**config.mk**
```make
export PLATFORM = asap7
export DESIGN_NAME = radix2_bfly_pipe
export DESIGN_NICKNAME = d
export VERILOG_FILES = /design/src/rtl/radix2_bfly_pipe.sv
export SDC_FILE = /design/constraint.sdc
export NUM_CORES = 1
export LEC_CHECK = 0
export BUFFER_PORTS_ARGS = -buffer_cell BUFx4_ASAP7_75t_R
export CORE_ASPECT_RATIO = 1.25
export CORE_MARGIN = 1.2
export CORE_UTILIZATION = 57
export CORNER = BC
export CTS_CLUSTER_DIAMETER = 40
export CTS_CLUSTER_SIZE = 28
export DETAILED_ROUTE_END_ITERATION = 16
export GPL_ROUTABILITY_DRIVEN = 0
export GPL_TIMING_DRIVEN = 0
export PLACE_DENSITY = 0.84
export SYNTH_ARGS = -nofsm -noshare
export SYNTH_HDL_FRONTEND = slang
export SYNTH_SLANG_ARGS = --single-unit
```
**constraint.sdc**
```tcl
# times in ps, capacitances in fF
create_clock -name clk -period 530 [get_ports clk]
set_input_delay 106 -clock clk [delete_from_list [all_inputs] [get_ports clk]]
set_output_delay 106 -clock clk [all_outputs]
set_load 1 [all_outputs]
```
**src/rtl/radix2_bfly_pipe.sv**
```systemverilog
// radix2_bfly_pipe
//   Pipelined radix-2 decimation-in-time butterfly for a pipelined FFT:
//     X = A + W*B,  Y = A - W*B,  W = W_N^k from an internal twiddle ROM.
//   Three register stages (operands/twiddle, products, outputs). Sustains one
//   vector per cycle and supports backpressure on the output.
//
// Parameters
//   DATA_W  signed width of each real/imag input and output component
//   TW_W    signed twiddle width, Q2.(TW_W-2): +1.0 = 2^(TW_W-2) (TW_W >= 3)
//   N       FFT size, power of two >= 4; the ROM holds N/2 twiddles
//   SCALE   1: halve X and Y (rounded) before narrowing; 0: no scaling
//
// Ports
//   clk, rst             clock; synchronous active-high reset
//   in_valid, in_ready   input handshake
//   a_re, a_im           operand A
//   b_re, b_im           operand B
//   tw_idx               twiddle index k (0..N/2-1), sampled on accept
//   out_valid, out_ready output handshake
//   x_re, x_im           A + W*B
//   y_re, y_im           A - W*B
//   ovf                  qualified by out_valid: a component clipped
//
// Build option
//   BFLY_SAT_EN  defined: final narrowing saturates and ovf reports clipping.
//                undefined: final narrowing wraps (keeps low bits), ovf = 0.
//
// Handshake: a transfer happens on a rising edge where valid & ready are both
// high. A valid source holds its data stable until the transfer; ready may
// depend combinationally on the sink's downstream ready (in_ready does).
module radix2_bfly_pipe #(
    parameter int DATA_W = 8,
    parameter int TW_W   = 8,
    parameter int N      = 8,
    parameter int SCALE  = 0
) (
    input  logic                     clk,
    input  logic                     rst,
    input  logic                     in_valid,
    output logic                     in_ready,
    input  logic signed [DATA_W-1:0] a_re,
    input  logic signed [DATA_W-1:0] a_im,
    input  logic signed [DATA_W-1:0] b_re,
    input  logic signed [DATA_W-1:0] b_im,
    input  logic [$clog2(N)-2:0]     tw_idx,
    output logic                     out_valid,
    input  logic                     out_ready,
    output logic signed [DATA_W-1:0] x_re,
    output logic signed [DATA_W-1:0] x_im,
    output logic signed [DATA_W-1:0] y_re,
    output logic signed [DATA_W-1:0] y_im,
    output logic                     ovf
);

    localparam int PW = DATA_W + TW_W;   // product width
    localparam int EW = PW + 2;          // stage-3 arithmetic width, never overflows
    localparam int FB = 28;              // fraction bits of the elaboration-time trig

    localparam logic signed [EW-1:0] ONE = 1;
    localparam logic signed [EW-1:0] RND = ONE <<< (TW_W - 3);

    // Twiddle generator evaluated at elaboration only. Integer Taylor series
    // on an angle folded into [0, pi/2]; cos(t) = -cos(pi - t) for t > pi/2.
    // Result is rounded to nearest in Q2.(TW_W-2). want_im selects -sin.
    function automatic longint tw_calc(input int k, input bit want_im);
        longint pi_fx, phi, p2, c, s, tc, ts, r;
        bit     flip;
        pi_fx = 64'sd843314857;          // round(pi * 2^28)
        if (4 * k > N) begin
            flip = 1'b1;
            phi  = (pi_fx * longint'(N - 2 * k)) / longint'(N);
        end else begin
            flip = 1'b0;
            phi  = (pi_fx * longint'(2 * k)) / longint'(N);
        end
        p2 = (phi * phi) >>> FB;
        c  = longint'(1) <<< FB;
        s  = phi;
        tc = c;
        ts = s;
        for (int i = 1; i <= 12; i++) begin
            tc = -((tc * p2) >>> FB) / longint'((2 * i - 1) * (2 * i));
            ts = -((ts * p2) >>> FB) / longint'((2 * i) * (2 * i + 1));
            c  = c + tc;
            s  = s + ts;
        end
        if (flip) c = -c;
        r = want_im ? -s : c;
        return (r * (longint'(1) <<< (TW_W - 2)) + (longint'(1) <<< (FB - 1))) >>> FB;
    endfunction

    logic signed [TW_W-1:0] rom_wr [N/2];
    logic signed [TW_W-1:0] rom_wi [N/2];

    for (genvar g = 0; g < N / 2; g++) begin : g_rom
        localparam logic signed [TW_W-1:0] WR = TW_W'(tw_calc(g, 1'b0));
        localparam logic signed [TW_W-1:0] WI = TW_W'(tw_calc(g, 1'b1));
        assign rom_wr[g] = WR;
        assign rom_wi[g] = WI;
    end

    // Returns {clip, narrowed value}. clip flags a value outside DATA_W range.
    function automatic logic [DATA_W:0] narrow(input logic signed [EW-1:0] v);
        logic              clip;
        logic [DATA_W-1:0] r;
        clip = (v[EW-1:DATA_W-1] != {(EW-DATA_W+1){v[EW-1]}});
`ifdef BFLY_SAT_EN
        if (clip) r = v[EW-1] ? {1'b1, {(DATA_W-1){1'b0}}} : {1'b0, {(DATA_W-1){1'b1}}};
        else      r = v[DATA_W-1:0];
`else
        r = v[DATA_W-1:0];
`endif
        return {clip, r};
    endfunction

    // Stage valid bits and load enables. A stage loads when it is empty or
    // its contents move on this cycle; the chain runs combinationally from
    // out_ready so a full pipe still accepts while the output is taken.
    logic v1, v2, v3;
    logic en1, en2, en3;

    assign en3       = !v3 || out_ready;
    assign en2       = !v2 || en3;
    assign en1       = !v1 || en2;
    assign in_ready  = !rst && en1;
    assign out_valid = v3;

    // Stage 1: operands and twiddle
    logic signed [DATA_W-1:0] s1_ar, s1_ai, s1_br, s1_bi;
    logic signed [TW_W-1:0]   s1_wr, s1_wi;
    // Stage 2: A passes through, four partial products
    logic signed [DATA_W-1:0] s2_ar, s2_ai;
    logic signed [PW-1:0]     s2_rr, s2_ii, s2_ri, s2_ir;

    // Stage 3 combinational: complex product, rounding, add/sub, scaling
    logic signed [EW-1:0] pr, pi, pr_r, pi_r, xr, xi, yr, yi;
    logic [DATA_W:0]      nxr, nxi, nyr, nyi;
    logic                 ovf_d;

    always_comb begin
        pr   = EW'(s2_rr) - EW'(s2_ii);
        pi   = EW'(s2_ri) + EW'(s2_ir);
        pr_r = (pr + RND) >>> (TW_W - 2);
        pi_r = (pi + RND) >>> (TW_W - 2);
        xr   = EW'(s2_ar) + pr_r;
        xi   = EW'(s2_ai) + pi_r;
        yr   = EW'(s2_ar) - pr_r;
        yi   = EW'(s2_ai) - pi_r;
        if (SCALE != 0) begin
            xr = (xr + ONE) >>> 1;
            xi = (xi + ONE) >>> 1;
            yr = (yr + ONE) >>> 1;
            yi = (yi + ONE) >>> 1;
        end
        nxr = narrow(xr);
        nxi = narrow(xi);
        nyr = narrow(yr);
        nyi = narrow(yi);
`ifdef BFLY_SAT_EN
        ovf_d = nxr[DATA_W] | nxi[DATA_W] | nyr[DATA_W] | nyi[DATA_W];
`else
        ovf_d = 1'b0;
`endif
    end

`ifndef BFLY_SAT_EN
    // Clip flags have no consumer in the wrapping build.
    logic unused_clip;
    assign unused_clip = nxr[DATA_W] ^ nxi[DATA_W] ^ nyr[DATA_W] ^ nyi[DATA_W];
`endif

    always_ff @(posedge clk) begin
        if (rst) begin
            v1 <= 1'b0;  v2 <= 1'b0;  v3 <= 1'b0;
            s1_ar <= '0; s1_ai <= '0; s1_br <= '0; s1_bi <= '0;
            s1_wr <= '0; s1_wi <= '0;
            s2_ar <= '0; s2_ai <= '0;
            s2_rr <= '0; s2_ii <= '0; s2_ri <= '0; s2_ir <= '0;
            x_re <= '0;  x_im <= '0;  y_re <= '0;  y_im <= '0;
            ovf  <= 1'b0;
        end else begin
            if (en1) v1 <= in_valid;
            if (en1 && in_valid) begin
                s1_ar <= a_re;
                s1_ai <= a_im;
                s1_br <= b_re;
                s1_bi <= b_im;
                s1_wr <= rom_wr[tw_idx];
                s1_wi <= rom_wi[tw_idx];
            end

            if (en2) v2 <= v1;
            if (en2 && v1) begin
                s2_ar <= s1_ar;
                s2_ai <= s1_ai;
                s2_rr <= PW'(s1_br) * PW'(s1_wr);
                s2_ii <= PW'(s1_bi) * PW'(s1_wi);
                s2_ri <= PW'(s1_br) * PW'(s1_wi);
                s2_ir <= PW'(s1_bi) * PW'(s1_wr);
            end

            if (en3) v3 <= v2;
            if (en3 && v2) begin
                x_re <= nxr[DATA_W-1:0];
                x_im <= nxi[DATA_W-1:0];
                y_re <= nyr[DATA_W-1:0];
                y_im <= nyi[DATA_W-1:0];
                ovf  <= ovf_d;
            end
        end
    end

endmodule

```
## Word-level counts from Yosys, hierarchy flattened

Cells that the tools add are included.

- $lt $le $gt $ge: 1
- Reductions and logical operators: 11
- Bitwise logic cells: 1
- Multipliers: 4
- Multiplexer cells: 6
- Add/subtract/negate cells: 8

Operator list:

| cell | count |
|---|---|
| 8-bit by 8-bit multiplier with 14-bit output | 4 |
| 8-bit binary-select mux with 2-bit select | 2 |
| 8-bit 2-to-1 mux | 4 |
| 14-bit by 7-bit adder with 14-bit output (second input constant) | 2 |
| 8-bit adder | 2 |
| 8-bit subtractor | 2 |
| 14-bit adder | 1 |
| 14-bit subtractor | 1 |
| 1-bit logical AND | 4 |
| 1-bit zero test | 4 |
| 3-bit >= comparator (second input constant) | 1 |
| 1-bit logical OR | 3 |
| 2-bit inverter with 3-bit output | 1 |

- Bits of input ports: 38
- Output and inout bits: 35
- Word-level logic and storage cells: 50
- Bits in registers: 155

## Depth between registers and ports, before layout

Gate-level depths: netlist of the first run.

- Depth in word-level cells: 5
- Mapped depth: 21
- Mapped depth without buffers: 20

## Least setup slack after synthesis of the first run

Ideal clock, no wire load.

- Path kind: reg2reg
- Start: register s1_wr[4]
- End: register s2_rr[13]
- Path slack: -19.5 ps
- Library setup time: 15.2 ps
- Period minus slack after synthesis: 549.5 ps
- Required time: 514.8 ps
- Data arrival time: 534.4 ps
- Cell stages (with the launch flop): 22
- Buffers on the path: 3
- Cell sequence: DFFHQNx1 BUFx2 BUFx2 BUFx2 NOR2x1 XNOR2x2 FAx1 XOR2x2 FAx1 OR3x1 INVx1 FAx1 INVx1 FAx1 MAJx2 MAJx2 MAJx2 MAJx2 MAJx2 MAJx2 XNOR2x2 OA211x2

- Word-level cells in the longest chain between the ends: 1

Ends and longest elaborated chain:

| what | line | source |
|---|---|---|
| from (decl) | 130 | `logic signed [TW_W-1:0] s1_wr, s1_wi;` |
| from (signal assigned) | 188 | `s1_wr <= rom_wr[tw_idx];` |
| 8-bit by 8-bit multiplier with 14-bit output | 196 | `s2_rr <= PW'(s1_br) * PW'(s1_wr);` |
| to (signal assigned) | 196 |  |
| to (decl) | 133 | `logic signed [PW-1:0] s2_rr, s2_ii, s2_ri, s2_ir;` |

No other way between the ends.
A chain may end at the register's enable or synchronous reset.

## Final worst setup path of the first run

- Start: register s1_wr[5]
- End: register s2_rr[13]

The elaborated chain is that of the path after synthesis.

==> impl_metrics.json, run 1 <==
{
  "numCtsBuffers": 17,
  "antenna_cells": 0,
  "synth_top_area_cell": "DFFHQNx1",
  "m4RoutedLength_um": 441,
  "drtIter0Drc": 352,
  "final_max_slew_viol_count": 0,
  "reg2reg_depth": 21,
  "synth_comb_area_leader": "simple AND/OR/NAND/NOR gates",
  "coreArea_um2": 350,
  "crit_chain": "BUFx4f, BUFx6f, OR3x1, INVx1, FAx1, BUFx3, XOR2x2, FAx1, OR3x1, INVx1, FAx1, INVx1, FAx1, MAJx2, MAJx2, MAJx2, MAJx2, MAJx2, MAJx2, XNOR2x2, OA211x2",
  "cpMostUsedCell": "MAJx2",
  "routed_wl_mm": 4.21,
  "holdCritStartpoint": "s2_ri[4]$_SDFFE_PP0P_",
  "grt_max_degree": 20,
  "hp-class": "register to register",
  "numPortBuffers": 69,
  "worstMarginPinSlew_ps": 119,
  "min_path_cells": 1,
  "synth-seq-cells": 140,
  "cp.arrival_ps": 581,
  "peakVddDrop_v": 0.00333,
  "dieHeight_um": 23.6,
  "grt_pass1_wl_mm": 6.65,
  "fin_hold_ws_ps": 48.6,
  "cts_tree": "done",
  "worst-setup-path-type": "register to register",
  "grt_overflow_total": 0,
  "m3_length_mm": 2.33,
  "synth_cells": 1677,
  "timing.final.crit_share_pct": 99.2,
  "antenna_left": 0,
  "endpoint_kind": "register",
  "status": "complete, no violations",
  "start_util_pct": 58.3,
  "final_cell_mix": "INVx1 (259), XNOR2x2 (154), DFFHQNx1 (140)",
  "power.leakage_nw": 165,
  "setup-violations-final": 0,
  "synth_area_leaders": "DFFHQNx1 (20%), XNOR2x2 (12%), FAx1 (12%)",
  "ys.warnings.count": 1,
  "area_growth_pct": 9.54,
  "clk_pin_slew_ps": 13,
  "drc": 0,
  "dp_hpwl_mm": 3.48,
  "cp.required_ps": 585,
  "die_w_um": 19.3,
  "io_pins": 73,
  "grt_pass1_vias": 13500,
  "rows": 77,
  "cpPeakStageDelay_ps": 38,
  "holdPathEnd": "s2_ri[4]$_SDFFE_PP0P_",
  "hold_viol": 0,
  "ys_types": 44,
  "reg2reg_to": "s2_rr[13]$_SDFFE_PP0P_",
  "cp_slowest_cell": "FAx1",
  "synthAdderAreaFrac_pct": 15.7,
  "clock-root-buffer": "BUFx4",
  "wire_per_inst_um": 2.16,
  "final_common_cell": "INVx1",
  "cts_buffer_depth": 2,
  "synthSimpleGateAreaFrac_pct": 19.5,
  "synth_top_area_share_pct": 20.0,
  "rsz0062_at_grt": "yes",
  "cts_max_level": 4,
  "vias": 14200,
  "reg2reg_slack_ps": 4,
  "max_freq_mhz": 1900,
  "ys_seq_area_share_pct": 20.0,
  "power-per-cell-area_nw_per_um2": 7170,
  "syn_area_per_cell_um2": 0.122,
  "fin_skew_ps": 5.11,
  "syn_area_um2": 204,
  "synth_xor_xnor_area_share_pct": 17.2,
  "dieArea_um2": 456,
  "drt_pre_antenna_iters": 4,
  "r2r-start": "s1_wr[5]$_SDFFE_PP0P_",
  "synth_ff_type": "DFFHQNx1",
  "power_w": 0.00160,
  "nets": 1941,
  "drive_above_1_share_pct": 44.6,
  "fin_crit_ps": 526,
  "syn_nets": 1832,
  "maxCapViolations": 0,
  "async_reset_ff_share_pct": 0,
  "worstPathMaxFanout": 20,
  "fin_tns_setup_ps": 0,
  "clock-sinks": 140,
  "vias_per_cell": 7.29,
  "synth_compound_area_share_pct": 18.1,
  "grt_use_total_pct": 11.3,
  "wl_m2_mm": 1.34,
  "slew_headroom_pct": 62.7,
  "clkLatencyLatePin_ps": 65,
  "critPathLaunchType": "register"
}
[flip-flops by register name, indices dropped and copies added (netlist names), 13 cells and up]
signal and cells:
s2_ii 14, s2_ri 13, s2_ir 13, s2_rr 14
[routing by layer]
metal / vias to the layer above / global-route usage, % / share of wire (%)
M3: 856 / 26.0 / 55
M7: - / 0 / 0
M1: 5389 / - / -
M2: 7927 / 23.6 / 32
M5: 0 / 2.06 / 2.4
M6: 0 / 0 / 0
M4: 66 / 2.61 / 10
[per-stage QoR]
| stage | setup WS, ps | area (µm²) | std cells | utilization [%] |
|---|---|---|---|---|
| 2_1_floorplan | 0.439 | 204 | 1677 | - |
| 3_3_place_gp | -38.5 | 216 | 1900 | 61.7 |
| 3_5_place_dp | -43.6 | 216 | 1900 | 61.7 |
| 4_1_cts | -3.02 | 222 | 1938 | 63.5 |
| 5_1_grt | -13.8 | 224 | 1952 | 63.9 |
| 6_report | 4.41 | 224 | 1952 | 63.9 |
[synth_stat cells, types with 3 or more instances]
master	n
OA31x2	3
OAI21x1	13
OA211x2	134
AO221x1	4
DFFHQNx1	140
AO21x1	86
INVx1	261
OA21x2	43
NAND2x1	121
AO31x2	3
MAJx2	63
AND4x1	6
XOR2x2	57
XNOR2x1	5
FAx1	117
BUFx6f	3
AO32x1	8
AND3x1	29
AND2x2	68
AOI21x1	7
AO22x1	5
AOI211x1	3
NOR2x1	96
BUFx2	96
OR3x1	71
BUFx4f	3
XNOR2x2	154
OA22x2	4
OR2x2	36
OAI22x1	3
OR4x1	14
AO211x2	5
[worst max path at each step]
stage                                      from                      to  slack [ps]  depth (start not counted)
after CTS                 s1_wr[4]$_SDFFE_PP0P_  s2_rr[13]$_SDFFE_PP0P_          -3                         22
after floorplan           s1_wr[4]$_SDFFE_PP0P_  s2_rr[13]$_SDFFE_PP0P_         0.4                         21
after detailed placement  s1_wr[5]$_SDFFE_PP0P_  s2_rr[13]$_SDFFE_PP0P_         -44                         21
after global routing      s1_wr[5]$_SDFFE_PP0P_  s2_rr[13]$_SDFFE_PP0P_         -14                         19
final                     s1_wr[5]$_SDFFE_PP0P_  s2_rr[13]$_SDFFE_PP0P_           4                         21
after global placement    s1_wr[5]$_SDFFE_PP0P_  s2_rr[13]$_SDFFE_PP0P_         -39                         21
[worst max-delay path, delay by kind of cell (launching register included)]
kind / cells / cell delay (ps)
flip-flops: 1 / 37
AO/OA/AOI/OAI: 1 / 18
XOR/XNOR: 2 / 46
adder cells (fa/ha/maj): 10 / 241
AND/OR/NAND/NOR: 2 / 49
buffers and inverters: 6 / 103
[cells by family (layout without fill, tap and decap cells)]
logic type                 Yosys count  in the layout
AOI/OAI and AO/OA                  327            327
xor gates and xnor gates           218            218
adders and majority gates          180            180
buffers and inverters              364            485
DFF                                140            140
other                                1              1
and+or+nand+nor                    447            447
[final cells by class]
class / instances / area [µm²]
repair buffers: 92 / 9.10
multi-input cells: 1172 / 144
fillers: 1662 / 127
plain buffers: 101 / 8.16
inverters: 261 / 11.4
clock buffers: 24 / 4.90
flip-flops and latches: 140 / 40.8
clock inverters: 7 / 0.569
tie cells: 1 / 0.0437
well taps: 154 / 4.49
[power breakdown]
part	total (W)	switching (W)	internal (W)
Clock	0.000436	0.000171	0.000264
Sequential	0.000458	0.0000246	0.000434
Combinational	0.000710	0.000336	0.000373
Total	0.00160	0.000532	0.00107
[what timing repair did]
| action | CTS | global route |
|---|---|---|
| pin swaps | 10 | 14 |
| endpoints found under the setup margin | 7 | 6 |
| setup buffers | 9 | 13 |
| hold buffers | 0 | 0 |
| resized for setup | 7 | 7 |
| gates cloned | 0 | 1 |
Power figures use the tool's default switching activity.
==> run 2: changes to the inputs <==
--- a/config.mk
+++ b/config.mk
@@ -16,6 +16,7 @@
 export GPL_ROUTABILITY_DRIVEN = 0
 export GPL_TIMING_DRIVEN = 0
 export PLACE_DENSITY = 0.84
+export RECOVER_POWER = 25
 export SYNTH_ARGS = -nofsm -noshare
 export SYNTH_HDL_FRONTEND = slang
 export SYNTH_SLANG_ARGS = --single-unit
==> run 2 against run 1 <==
Sequential share of layout area about the same. Cell count unchanged. Total power about the same. Highest routed layer unchanged. Die area did not move. Non-clock buffer count is the same. Global-route usage stayed put. Design area about the same. Combinational power barely moved. First-iteration DRC count up 0.85%. Register-to-register slack about the same.
==> impl_metrics.json, run 2 (synthesized netlist as in run 1, its figures left out) <==
{
  "power.leakage_nw": 165,
  "cts_max_level": 4,
  "coreArea_um2": 350,
  "fin_skew_ps": 5.11,
  "drc": 0,
  "power-per-cell-area_nw_per_um2": 7170,
  "ctsHoldBuffers": 0,
  "routed_wl_mm": 4.21,
  "final_common_cell": "INVx1",
  "peakVddDrop_v": 0.00333,
  "worst-setup-path-type": "register to register",
  "endpoint_kind": "register",
  "drive_above_1_share_pct": 44.5,
  "hp-class": "register to register",
  "cts_buffer_depth": 2,
  "rsz0062_at_grt": "yes",
  "fin_crit_ps": 526,
  "cts_tree": "done",
  "clock-sinks": 140,
  "dp_hpwl_mm": 3.48,
  "final_cell_mix": "INVx1 (259), XNOR2x2 (154), DFFHQNx1 (140)",
  "drtIter0Drc": 355,
  "clk_pin_slew_ps": 13,
  "vias_per_cell": 7.29,
  "wl_m2_mm": 1.34,
  "worstMarginPinSlew_ps": 119,
  "final_max_slew_viol_count": 0,
  "fin_tns_setup_ps": 0,
  "grt_use_total_pct": 11.3,
  "numPortBuffers": 69,
  "clock-root-buffer": "BUFx4",
  "maxCapViolations": 0,
  "dieHeight_um": 23.6,
  "status": "complete, no violations",
  "setup-violations-final": 0,
  "critPathLaunchType": "register",
  "m3_length_mm": 2.33,
  "hold_viol": 0,
  "m4RoutedLength_um": 441,
  "top_layer": "M5",
  "fin_hold_ws_ps": 48.6,
  "rows": 77,
  "max_freq_mhz": 1900,
  "power_w": 0.00160,
  "timing.final.crit_share_pct": 99.2,
  "numCtsBuffers": 17,
  "stdcell_area_um2": 224,
  "slew_headroom_pct": 62.7,
  "grt_max_degree": 20,
  "drt_pre_antenna_iters": 4,
  "cp.arrival_ps": 581,
  "dieArea_um2": 456,
  "antenna_cells": 0,
  "grt_pass1_wl_mm": 6.65,
  "antenna_left": 0,
  "clkLatencyLatePin_ps": 65,
  "worstPathMaxFanout": 20,
  "io_pins": 73,
  "postPlaceCellArea_um2": 216,
  "vias": 14200,
  "start_util_pct": 58.3,
  "reg_top3": "s2_ii: 14 flops, s2_rr: 14 flops",
  "final_util_pct": 63.9,
  "grt_overflow_total": 0,
  "area_growth_pct": 9.54,
  "die_w_um": 19.3,
  "wire_per_inst_um": 2.16,
  "cp.required_ps": 585,
  "nets": 1941,
  "grt_pass1_vias": 13500
}
run 2: metal layers:
| metal | vias up | track usage, % |
|---|---|---|
| M2 | 7927 | 23.6 |
| M3 | 856 | 26.0 |
| M4 | 66 | 2.61 |
| M5 | 0 | 2.06 |
| M1 | 5389 | - |
| M7 | - | 0 |
| M6 | 0 | 0 |
run 2: final timing paths:
path	slack [ps]	end	cells past startpoint	from
setup / recovery	4	s2_rr[13]$_SDFFE_PP0P_	21	s1_wr[5]$_SDFFE_PP0P_
hold / removal	49	s2_ri[4]$_SDFFE_PP0P_	1	s2_ri[4]$_SDFFE_PP0P_
setup reg to reg	4	s2_rr[13]$_SDFFE_PP0P_	21	s1_wr[5]$_SDFFE_PP0P_
hold reg to reg	49	s2_ri[4]$_SDFFE_PP0P_	1	s2_ri[4]$_SDFFE_PP0P_
run 2: area by class of cell:
cell class / instances / area, µm²
Sequential cell: 140 / 40.8
Inverter: 261 / 11.4
Timing Repair Buffer: 92 / 9.10
Tap cell: 154 / 4.49
Multi-Input combinational cell: 1172 / 144
Tie cell: 1 / 0.0437
Clock buffer: 24 / 4.90
Fill cell: 1662 / 127
Clock inverter: 7 / 0.569
Buffer: 101 / 8.16
run 2: worst max-delay path, cell delays in order (launching register included):
cell      delay (ps)
DFFHQNx1          37
BUFx4f            23
BUFx6f            26
OR3x1             22
INVx1             10
FAx1              32
BUFx3             18
XOR2x2            26
FAx1              38
OR3x1             27
INVx1             11
FAx1              17
INVx1             14
FAx1              22
MAJx2             25
MAJx2             22
MAJx2             21
MAJx2             23
MAJx2             21
MAJx2             20
XNOR2x2           20
OA211x2           18
run 2: power breakdown:
| group | switching [W] | internal (W) |
|---|---|---|
| combinational | 0.000336 | 0.000373 |
| sequential | 0.0000246 | 0.000434 |
| clock | 0.000171 | 0.000264 |
run 2: timing repair:
action / 4_1_cts / 5_1_grt
cloned: 0 / 1
setup endpoints to repair: 7 / 6
endpoints found under the hold margin: 0 / 0
setup buffers: 9 / 13
pin swaps: 10 / 14
resized for setup: 7 / 7
run 2: through the flow:
step                      instances  setup slack (ps)
after global placement         1900             -38.5
final                          1952              4.41
after floorplan                1677             0.439
after detailed placement       1900             -43.6
after CTS                      1938             -3.02
after global routing           1952             -13.8
